### config.mk
export PLATFORM = asap7
export DESIGN_NAME = spi_fetch
export DESIGN_NICKNAME = d
export VERILOG_FILES = /design/src/rtl/spi_pkg.sv /design/src/rtl/spi_fetch.sv
export SDC_FILE = /design/constraint.sdc
export NUM_CORES = 1
export LEC_CHECK = 0
export BUFFER_PORTS_ARGS = -buffer_cell BUFx2_ASAP7_75t_R
export CORE_MARGIN = 1.2
export CORE_UTILIZATION = 35
export CORNER = WC
export DETAILED_ROUTE_END_ITERATION = 10
export PLACE_DENSITY = 0.69
export SLEW_MARGIN = 5
export SYNTH_ARGS = -nofsm -noshare
export SYNTH_HDL_FRONTEND = slang
export SYNTH_SLANG_ARGS = --single-unit
### constraint.sdc
# times in ps, capacitances in fF
create_clock -name clk -period 678 [get_ports clk]
set_input_delay 101.7 -clock clk [delete_from_list [all_inputs] [get_ports clk]]
set_output_delay 101.7 -clock clk [all_outputs]
set_load 0.5 [all_outputs]
### src/rtl/spi_pkg.sv
// spi_pkg: shared SPI register map, fetch FSM states and header length
package spi_pkg;
   typedef enum logic [1:0] {IDLE, WR, WT, RD} state_t;
   localparam logic [2:0] DATA_END = 3'd0;
   localparam logic [2:0] DATA     = 3'd1;
   localparam logic [2:0] STATUS   = 3'd2;
   localparam logic [2:0] INTR     = 3'd3;
   localparam logic [2:0] MODE     = 3'd4;
   localparam logic [2:0] CLKDIV   = 3'd5;
   localparam logic [4:0] HDR_LEN  = 5'd4;
endpackage

### src/rtl/spi_fetch.sv
// spi_fetch: flash read engine sharing the SPI register port with the CPU
module spi_fetch
   import spi_pkg::*;
#(
   parameter logic [1:0] SEL = 2'd0,
   parameter logic [7:0] CMD = 8'h03
) (
   input  logic        clk,
   input  logic        reset,
   input  logic        req,
   input  logic [23:0] req_addr,
   input  logic [3:0]  req_len,
   output logic        busy,
   output logic        rd_valid,
   output logic [7:0]  rd_data,
   output logic        done,
   input  logic [2:0]  cpu_addr,
   input  logic [7:0]  cpu_data_in,
   input  logic [1:0]  cpu_sel,
   input  logic        cpu_read,
   input  logic        cpu_write,
   output logic [7:0]  cpu_data_out,
   output logic        cpu_stall,
   output logic        cpu_interrupt,
   output logic [2:0]  spi_addr,
   output logic [7:0]  spi_wdata,
   output logic [1:0]  spi_sel,
   output logic        spi_read,
   output logic        spi_write,
   input  logic [7:0]  spi_rdata,
   input  logic        spi_interrupt
);
   state_t      state, state_nxt;
   logic [4:0]  idx, idx_nxt;
   logic [23:0] addr;
   logic [3:0]  len;
   logic        cpu_own, idle, hdr, last, grant;
   logic [7:0]  hdr_byte;

   assign idle  = state == IDLE;
   assign busy  = !idle;
   assign hdr   = idx < HDR_LEN;
   assign last  = idx == HDR_LEN + {1'b0, len};
   assign grant = idle && req && !cpu_own && !cpu_read && !cpu_write;
   assign hdr_byte = !hdr ? 8'h00 : idx[1:0] == 2'd0 ? CMD : idx[1:0] == 2'd1 ? addr[23:16] :
                     idx[1:0] == 2'd2 ? addr[15:8] : addr[7:0];

   // CPU owns the port in IDLE; strobes are held low while reset is asserted
   assign spi_write     = !reset && (idle ? cpu_write : state == WR);
   assign spi_read      = !reset && (idle ? cpu_read : state == RD);
   assign spi_sel       = idle ? cpu_sel : SEL;
   assign spi_wdata     = idle ? cpu_data_in : hdr_byte;
   assign spi_addr      = idle ? cpu_addr : state == WR ? (idx == 5'd0 ? DATA_END : DATA) :
                          (state == RD && last) ? DATA_END : DATA;
   assign cpu_data_out  = idle ? spi_rdata : 8'h00;
   assign cpu_interrupt = idle && spi_interrupt;
   assign cpu_stall     = !reset && !idle && (cpu_read || cpu_write);

   always_comb begin
      state_nxt = state;
      idx_nxt   = idx;
      case (state)
         IDLE: if (grant) begin
            state_nxt = WR;
            idx_nxt   = 5'd0;
         end
         WR: state_nxt = WT;
         WT: if (spi_interrupt) begin
            state_nxt = hdr ? WR : RD;
            idx_nxt   = hdr ? idx + 5'd1 : idx;
         end
         RD: begin
            state_nxt = last ? IDLE : WR;
            idx_nxt   = last ? 5'd0 : idx + 5'd1;
         end
         default: state_nxt = IDLE;
      endcase
   end

   always_ff @(posedge clk or posedge reset) begin
      if (reset) begin
         state    <= IDLE;
         idx      <= 5'd0;
         addr     <= 24'd0;
         len      <= 4'd0;
         cpu_own  <= 1'b0;
         rd_valid <= 1'b0;
         rd_data  <= 8'h00;
         done     <= 1'b0;
      end else begin
         state    <= state_nxt;
         idx      <= idx_nxt;
         rd_valid <= state == RD;
         done     <= state == RD && last;
         if (state == RD) rd_data <= spi_rdata;
         if (grant) begin
            addr <= req_addr;
            len  <= req_len;
         end
         if (idle && cpu_write && cpu_addr == DATA_END) cpu_own <= 1'b1;
         else if (idle && cpu_read && cpu_addr == DATA_END) cpu_own <= 1'b0;
      end
   end
endmodule

* Word-level counts from Yosys, hierarchy flattened
Cells that the tools add are included.
** Word-level totals
- Register bits :: 46
- Latch bits :: 0
- RAM bits :: 0
- ROM bits :: 0
- Bits of input ports :: 55
- Output and inout bits :: 36
- Memories kept :: 0
** Operators by class
- Add/subtract/negate cells :: 2
- Multipliers :: 0
- Divide/modulo/power cells :: 0
- Order comparisons :: 1
- Eq/ne operators :: 9
- Shift operators :: 0
- Muxes and demuxes :: 25
- Bitwise logic cells :: 0
- Reductions and logical operators :: 28
** Operator list (count)
- $mux W8 :: 6
- $mux W5 :: 4
- $pmux W5 S3 :: 1
- $logic_and A1 B1 Y1 :: 14
- $mux W1 :: 8
- $mux W2 :: 4
- $pmux W2 S4 :: 1
- $eq A2 B2 Y1 const B :: 3
- $add A3 B4 Y5 const A :: 1
- $add A5 B1 Y5 const B :: 1
- $eq A5 B5 Y1 :: 1
- $logic_not A1 Y1 :: 5
- $logic_not A5 Y1 :: 1
- $lt A5 B3 Y1 const B :: 1
- $eq A2 B1 Y1 const B :: 2
- $logic_not A2 Y1 :: 2
- $ne A2 B2 Y1 const B :: 2
- $reduce_and A4 Y1 :: 1
- $logic_not A3 Y1 :: 1
- $mux W3 :: 1
- $reduce_bool A3 Y1 :: 1
- $ne A2 B1 Y1 const B :: 1
- $reduce_and A2 Y1 :: 1
- $reduce_bool A2 Y1 :: 1
- $logic_or A1 B1 Y1 :: 1

* Depth between registers and ports, before layout
Gate-level depths: netlist of run 1.
- Depth in word-level cells :: 7
- Gate-level depth with buffers :: 7

* Worst setup path before layout of run 1
OpenSTA, ideal clock, no wires.
- Path kind :: in2out
- Start point :: input port reset
- End point :: output port cpu_stall
- Data arrival time :: 445.1 ps
- Required time :: 576.3 ps
- Slack :: 131.2 ps
- Cell stages on the path :: 3
- Path buffers :: 1
- Cell sequence :: INVx1 OA211x2 BUFx2
** Between the ends
- Cells in the longest elaborated chain, start to end :: 3
** RTL lines
- start: declaration :: RTL line spi_fetch.sv:9 : input logic reset,
- $logic_not A1 Y1 (no source line)
- $logic_and A1 B1 Y1 (2 in a row) :: RTL line spi_fetch.sv:57 : assign cpu_stall = !reset && !idle && (cpu_read || cpu_write);
- end: declaration :: RTL line spi_fetch.sv:23 : output logic cpu_stall,
Every way passes these cells.

* Worst setup path in the final report of run 1
- Start point :: register idx[1]
- End point :: output port spi_wdata[0]
** Between the ends
- Cells in the longest elaborated chain, start to end :: 6
- Elaborated cells on any way between the ends :: 9
- Those cells by class :: order compare (1); eq/ne (2); mux (5); reduce/logical (1)
** RTL lines
- start: declaration :: RTL line spi_fetch.sv:34 : logic [4:0] idx, idx_nxt;
- start signal: assignment :: RTL line spi_fetch.sv:92 : idx <= idx_nxt;
- $eq A2 B2 Y1 :: RTL line spi_fetch.sv:46 : idx[1:0] == 2'd2 ? addr[15:8] : addr[7:0];
- $mux W8 :: RTL line spi_fetch.sv:46
- $mux W8 (2 in a row) :: RTL line spi_fetch.sv:45 : assign hdr_byte = !hdr ? 8'h00 : idx[1:0] == 2'd0 ? CMD : idx[1:0] == 2'd1 ? addr[23:16] :
- $mux W8 * :: RTL line spi_fetch.sv:45
- $mux W8 * :: RTL line spi_fetch.sv:52 : assign spi_wdata = idle ? cpu_data_in : hdr_byte;
- end: declaration :: RTL line spi_fetch.sv:26 : output logic [7:0] spi_wdata,
Mark *: on every way between the ends. The rest lies on a longest branch, timed or not.

==> results_dict.tcl, run 1 <==
set metrics [dict create \
    status "completed" \
    drive_above_1_share_pct 42.4 \
    setup_viol 0 \
    clk_path_buf_depth 2 \
    nets 457 \
    wl_m2_um 337 \
    die-width_um 12.9 \
    finalCriticalPeriod_ps 618 \
    drc 0 \
    worst_path_largest_cell_delay_ps 106 \
    yosys.area_share.simple_pct 22.3 \
    cp-start-kind "flop" \
    cts_resized 0 \
    pin_count 91 \
    crit_buf_inv 2 \
    die_area_um2 166 \
    arrival_ps 517 \
    die_y_um 12.9 \
    fin_util_pct 45.6 \
    crit_type "flop to output port" \
    via_per_inst 6.22 \
    grt_pass1_vias 2855 \
    cts_buffers 5 \
    fillers 552 \
    initial_core_util_pct 36.1 \
    drv_slew 0 \
    m3WireLength_um 393 \
    synth_comb_area_leader "compound AO/OA/AOI/OAI gates" \
    syn_inst 275 \
    tightest_slew_ps 225 \
    grt_overflow 0 \
    worstSkewPairLatency_ps 85 \
    rsz0062_at_grt "no" \
    clock-sinks 46 \
    synth_compound_area_share_pct 23.4 \
    area_growth_pct 26.4 \
    setup-tns-final_ps 0 \
    finalCritPeriodShare_pct 91.2 \
    grt_max_degree 40 \
    finalWirelength_um 870 \
    drv_cap 0 \
    min_path_type "primary input to asynchronous set/reset pin" \
    yosysWarnings 1 \
    crit_required_ps 576 \
    synth_xor_area_share_pct 1.25 \
    drtIter0Drc 119 \
    final.setup_skew_ps 8.60 \
    synthAdderAreaFrac_pct 0 \
    path_clk_slew_ps 69 \
    vias 2980 \
    critPathTopFamily "compound AO/OA/AOI/OAI gates" \
    fmax_mhz 1620 \
    p_per_area_mw_per_mm2 7290 \
    synth_cell_types 31 \
    fp.coreArea_um2 107 \
    syn-cell-area_um2 38.6 \
    hold_ws_ps 23.2 \
    postCtsSetupRepairBufs 0 \
    h-tree-depth 2 \
    drt_pre_antenna_iters 4 \
    hold_violations 0 \
    route.m4.wl_um 111 \
    clockRootBuffer "BUFx2" \
    ys_ff_latch 46 \
    grt_pass1_wl_um 1380 \
    wl_per_cell_um 1.82 \
    rows 38 \
    ctsHoldBuffers 0 \
    gp_congestion 0.565 \
    synth.avg_cell_area_um2 0.140 \
    relSlewSlack_pct 29.6 \
    p_leak_nw 464 \
    peakVddDrop_mv 2.34 \
    ys_seq_area_share_pct 45.2 \
    grtUsageTotal_pct 6.35 \
    crit_slowest_cell "DFFASRHQNx1" \
    antenna_cells 0 \
    port_buffers 90 \
    total_power_uw 356 \
    path_max_fanout 11 \
    post-dp-hpwl_um 687 \
    cts_tree "built" \
    end_kind "output port" \
    ant_nets 0 \
    cp_cell_sequence "INVx1 -> NAND2x1 -> OA21x2 -> OA211x2 -> AO21x1 -> BUFx2" \
]
## path summary, 6_finish.rpt
path,start,end,slack [ps],depth (start not counted)
min,reset,rd_data[1],23,2
max in group asynchronous,reset,idx[0],471,3
max reg2reg,state[0],addr[3],164,5
min reg2reg,addr[16],addr[16],102,2
max,idx[1],spi_wdata[0],60,6
min in group clk,req_addr[22],addr[22],36,2
## routing by layer
layer / share of wire [%] / track usage [%] / up-vias
M1: - / - / 1142
M5: 3.2 / 1.73 / 0
M6: 0 / 0 / 0
M7: 0 / 0 / -
M4: 13 / 2.71 / 32
M2: 39 / 14.9 / 1593
M3: 45 / 12.0 / 213
## where the power goes
part	switching [mW]	leakage, nW	internal, mW
logic	0.0840	333	0.107
registers	0.0247	119	0.106
clock network	0.0213	12.1	0.0123
## worst reg2reg max path: stages (launching register included)
cell and delay (ps):
DFFASRHQNx1 165, AND4x2 100, NAND2x2 53, BUFx5 85, NAND2x1 50, OA21x2 37
## layout make-up
class	instances	area (um^2)	area share [%]
Tie cell	46	2.01	4.12
Clock buffer	6	0.569	1.17
Multi-Input combinational cell	181	18.1	37.1
Inverter	25	1.12	2.30
Timing Repair Buffer	97	7.12	14.6
Sequential cell	46	17.4	35.7
Clock inverter	2	0.190	0.389
Tap cell	76	2.22	4.54
## cells in the mapped netlist
library cell	count	area, um^2
AOI21x1	5	0.583
OR3x1	12	1.05
XOR2x2	2	0.321
AO21x1	23	2.01
OR3x2	1	0.102
BUFx2	14	1.02
OAI21x1	4	0.467
BUFx6f	2	0.292
AND5x1	3	0.350
AND3x1	22	1.92
INVx1	24	1.05
OA211x2	4	0.467
AND4x1	5	0.510
AO211x2	1	0.233
TIEHIx1	1	0.0437
NOR2x1	7	0.612
OA21x2	40	4.08
OAI22x1	6	0.875
NAND2x1	28	2.45
NOR3x1	1	0.160
AND2x4	1	0.146
NAND3x1	1	0.160
AO221x2	2	0.321
XNOR2x2	1	0.160
AND2x2	10	0.875
DFFASRHQNx1	46	17.4
INVx2	1	0.0583
AND4x2	1	0.117
NAND2x2	1	0.146
BUFx3	4	0.350
BUFx4f	2	0.233
## kinds of logic (layout without fill, tap and decap cells)
logic type | Yosys count | in the layout
compound gates | 85 | 85
xor+xnor | 3 | 3
buf+inv | 47 | 130
flops | 46 | 46
other cells | 1 | 46
simple gates | 93 | 93
## state kept, by name, indices dropped and copies added, names as in the netlist
register,cells
addr,24
cpu_own,1
done,1
idx,5
len,4
rd_data,8
rd_valid,1
state,2
## layout by cell type (no fill, tap or decap), types with 2 or more instances in the layout
cell type,count
AO221x2,2
AND5x1,3
INVx2,2
OAI22x1,6
INVx1,23
BUFx2,101
AND3x1,22
OA21x2,40
DFFASRHQNx1,46
AO21x1,23
XOR2x2,2
TIEHIx1,46
AND2x2,10
OA211x2,4
NAND2x1,28
OAI21x1,4
AOI21x1,5
AND4x1,5
NOR2x1,7
OR3x1,12
## metrics by stage
step	std cells	worst slack [ps]	cell area, um^2
after floorplan	320	131	40.6
after global placement	471	171	48.0
after detailed placement	471	166	48.0
after CTS	479	57.3	48.8
after global routing	479	36.3	48.8
final	479	59.8	48.8
(Power assumes the default switching activity.)
==> run 2, diff against run 1 <==
MAX_ROUTING_LAYER = M5   (was not set)
==> results_dict.tcl, run 2 (synthesized netlist as in run 1, its figures left out) <==
set metrics [dict create \
    comb_power_share_pct 54.1 \
    power.share.sequential_pct 37.1 \
    area_growth_pct 26.1 \
    path_max_fanout 11 \
    grt_max_degree 40 \
    via_per_inst 6.25 \
    grtUsageTotal_pct 8.16 \
    peakVddDrop_mv 2.35 \
    crit_path_start "idx[1]" \
    fin_util_pct 45.5 \
    antenna_cells 0 \
    total_power_uw 353 \
    r2r-start "state[0]" \
    rows 38 \
    largest_register "addr" \
    drc 0 \
    final_area_um2 48.7 \
    p_per_area_mw_per_mm2 7250 \
    nets 457 \
    tightest_slew_ps 227 \
    min_path_type "primary input to asynchronous set/reset pin" \
    rsz0062_at_grt "no" \
    drtIter0Drc 59 \
    grt_overflow 0 \
    relSlewSlack_pct 29.0 \
    setup_viol 0 \
    vias 2995 \
    cts_buffers 5 \
    h-tree-depth 2 \
    switching_share_pct 37.2 \
    path_clk_slew_ps 77 \
    end_kind "output port" \
    cp-start-kind "flop" \
    layout_common_cells "BUFx2 (101), DFFASRHQNx1 (46), TIEHIx1 (46)" \
    fmax_mhz 1600 \
    crit_type "flop to output port" \
    wl_per_cell_um 1.81 \
    fin_ws_ps 52.1 \
    top_layer "M5" \
    m3WireLength_um 383 \
    cts_resized 0 \
    pin_count 91 \
    postCtsSetupRepairBufs 0 \
    port_buffers 90 \
    initial_core_util_pct 36.1 \
    dp_slack_ps 165 \
    p_leak_nw 462 \
    seqCellArea_um2 17.4 \
    fp.coreArea_um2 107 \
    ff2ff_setup_slack_ps 173 \
    setup-tns-final_ps 0 \
    ctsHoldBuffers 0 \
    cellInternalPower_uw 221 \
    finalCritPeriodShare_pct 92.3 \
    die-width_um 12.9 \
    grt_pass1_vias 2808 \
    p_sw_uw 131 \
    ant_nets 0 \
    final.setup_skew_ps 12.3 \
    placed_cell_area_um2 48.0 \
    post-dp-hpwl_um 679 \
    arrival_ps 524 \
    power_frac_clock_pct 8.8 \
    status "completed" \
    hold_violations 0 \
    clock-sinks 46 \
    crit_required_ps 576 \
    gp_congestion 0.614 \
    clk_path_buf_depth 2 \
    finalWirelength_um 866 \
    drv_cap 0 \
    cts_tree "built" \
    clockRootBuffer "BUFx2" \
    fillers 563 \
    drive_above_1_share_pct 42.4 \
    drt_pre_antenna_iters 5 \
    route.m4.wl_um 97 \
    grt_pass1_wl_um 1370 \
    die_area_um2 166 \
    die_y_um 12.9 \
    multi_input_area_um2 18.1 \
    wl_m2_um 352 \
    final_common_cell "BUFx2" \
    drv_slew 0 \
    worstSkewPairLatency_ps 89 \
    largest_reg_flops 24 \
    top_regs "addr x24, rd_data x8, idx x5" \
    finalCriticalPeriod_ps 626 \
]
## run 2: cell count changes in the layout (fill, tap and decap cells not counted)
cell	previous run	this run
BUFx10	1	0
INVx6	0	1
## run 2: final cells by class
cell class,instances,area share (%)
timing repair buffer,97,14.6
inverter,25,2.31
sequential,46,35.8
tie,46,4.13
tap,76,4.55
multi-input combinational,181,37.2
clock buffer,5,0.749
clock inverter,3,0.629
## run 2: through the flow
| stage | instances | hold slack [ps] |
|---|---|---|
| floorplan | 320 | 99.3 |
| global placement | 471 | 103 |
| detailed placement | 471 | 103 |
| CTS | 479 | 20.1 |
| global route | 479 | 19.6 |
| finish | 479 | 23.1 |
## run 2: power by group through the flow
| stage | clock [mW] | combinational (mW) | sequential (mW) |
|---|---|---|---|
| floorplan | 0 | 0.161 | 0.125 |
| global placement | 0 | 0.190 | 0.132 |
| detailed placement | 0 | 0.191 | 0.133 |
| CTS | 0.0319 | 0.192 | 0.131 |
| global route | 0.0335 | 0.202 | 0.133 |
| finish | 0.0310 | 0.191 | 0.131 |
## run 2: routing by layer
| layer | vias up | track usage (%) |
|---|---|---|
| M2 | 1601 | 15.0 |
| M1 | 1142 | - |
| M5 | 0 | 1.78 |
| M3 | 210 | 11.6 |
| M4 | 42 | 2.40 |
| M7 | - | - |
| M6 | 0 | - |
## run 2: path summary, 6_finish.rpt
path	end	depth (start not counted)
max	spi_wdata[0]	6
max in group asynchronous	idx[0]	3
min	rd_data[7]	2
min in group clk	addr[20]	2
max reg2reg	addr[21]	5
min reg2reg	addr[21]	2
## run 2: worst max-delay path: stages (launching register included)
cell         delay [ps]
DFFASRHQNx1         109
INVx1                70
NAND2x1              81
OA21x2               58
OA211x2              53
AO21x1               34
BUFx2                28
==> run 3, diff against run 2 <==
clock period = 760 ps   (was 678 ps; I/O delays follow)
==> results_dict.tcl, run 3 (synthesized netlist as in run 1, its figures left out) <==
set metrics [dict create \
    die_area_um2 166 \
    setup_viol 0 \
    cp_cell_sequence "INVx1 -> NAND2x1 -> OA21x2 -> OA211x2 -> AO21x1 -> BUFx2" \
    crit_buf_inv 2 \
    min_path_type "primary input to asynchronous set/reset pin" \
    crit_required_ps 646 \
    largest_register "addr" \
    finalCriticalPeriod_ps 631 \
    final_common_cell "BUFx2" \
    drt_pre_antenna_iters 3 \
    worstSkewPairLatency_ps 83 \
    post-dp-hpwl_um 669 \
    seqCellArea_um2 17.4 \
    largest_reg_flops 24 \
    drv_slew 0 \
    die-width_um 12.9 \
    hold_violations 0 \
    cts_tree "built" \
    peakVddDrop_mv 2.12 \
    crit_type "flop to output port" \
    initial_core_util_pct 36.1 \
    grt_pass1_wl_um 1330 \
    fp.coreArea_um2 107 \
    clock-sinks 46 \
    gp_congestion 0.614 \
    drc 0 \
    end_kind "output port" \
    fmax_mhz 1580 \
    crit_path_start "idx[1]" \
    ant_nets 0 \
    status "completed" \
    rsz0062_at_grt "no" \
    pin_count 91 \
    crit_slowest_cell "DFFASRHQNx1" \
    r2r_cells 5 \
    finalCritPeriodShare_pct 83.0 \
    path_max_fanout 11 \
    dp_slack_ps 230 \
    drv_cap 0 \
    drive_above_1_share_pct 42.1 \
    r2r-start "state[1]" \
    top_regs "addr x24, rd_data x8, idx x5" \
    vias 2868 \
    tightest_slew_ps 203 \
    finalWirelength_um 844 \
    cts_buffers 5 \
    die_y_um 12.9 \
    fin_ws_ps 129 \
    cts_resized 0 \
    nets 456 \
    setup-tns-final_ps 0 \
    critPathTopFamily "compound AO/OA/AOI/OAI gates" \
    path_depth 6 \
    ctsHoldBuffers 0 \
    fillers 580 \
    p_leak_nw 459 \
    placed_cell_area_um2 47.9 \
    worst_path_largest_cell_delay_ps 106 \
    final_area_um2 48.5 \
    grt_pass1_vias 2752 \
    arrival_ps 517 \
    grt_max_degree 44 \
    clockRootBuffer "BUFx2" \
    postCtsSetupRepairBufs 0 \
    p_per_area_mw_per_mm2 6430 \
    port_buffers 90 \
    grtUsageTotal_pct 7.98 \
    hold_ws_ps 52.3 \
    area_growth_pct 25.7 \
    h-tree-depth 2 \
    cp-start-kind "flop" \
    final.setup_skew_ps 9.62 \
    grt_overflow 0 \
    rows 38 \
    timing.rr.end "idx[3]" \
    layout_common_cells "BUFx2 (100), DFFASRHQNx1 (46), TIEHIx1 (46)" \
    via_per_inst 6.01 \
    path_clk_slew_ps 64 \
    multi_input_area_um2 18.1 \
    antenna_cells 0 \
    clk_path_buf_depth 2 \
    wl_per_cell_um 1.77 \
    relSlewSlack_pct 36.6 \
    ff2ff_setup_slack_ps 253 \
    drtIter0Drc 39 \
]
## run 3: changes by cell type in the layout (fill, tap and decap cells not counted), sizes merged
cell  delta
INV      -2
## run 3: area by class of cell
cell class / count / area share, %
multi-input cells: 181 / 37.3
flip-flops and latches: 46 / 35.9
repair buffers: 96 / 14.4
well taps: 76 / 4.57
tie cells: 46 / 4.15
inverters: 25 / 2.31
clock buffers: 6 / 1.11
clock inverters: 1 / 0.150
## run 3: how the worst max path moves through the flow
stage	to
floorplan	cpu_stall
global placement	spi_wdata[1]
detailed placement	spi_wdata[1]
CTS	spi_wdata[1]
global route	spi_wdata[0]
finish	spi_wdata[1]
## run 3: report_power, final
group          switching [mW]  total, mW  internal [mW]
Sequential             0.0217      0.116         0.0946
Combinational          0.0743      0.170         0.0949
Clock                  0.0170     0.0262        0.00923
Total                   0.113      0.312          0.199
## run 3: per-stage QoR
stage | cells | power [mW] | utilization (%)
5_1_grt | 477 | 0.326 | 45.4
6_report | 477 | 0.312 | 45.4
3_5_place_dp | 470 | 0.289 | 44.8
3_3_place_gp | 470 | 0.287 | 44.8
4_1_cts | 477 | 0.314 | 45.4
2_1_floorplan | 320 | 0.255 | -
## run 3: metal layers
layer  up-vias  GRT usage (%)  wire length [um]
M7           -              -                 0
M6           0              -                 0
M5           0           2.49                46
M4          41           2.44                91
M3         166           10.6               353
M2        1522           14.8               353
M1        1139              -                 -
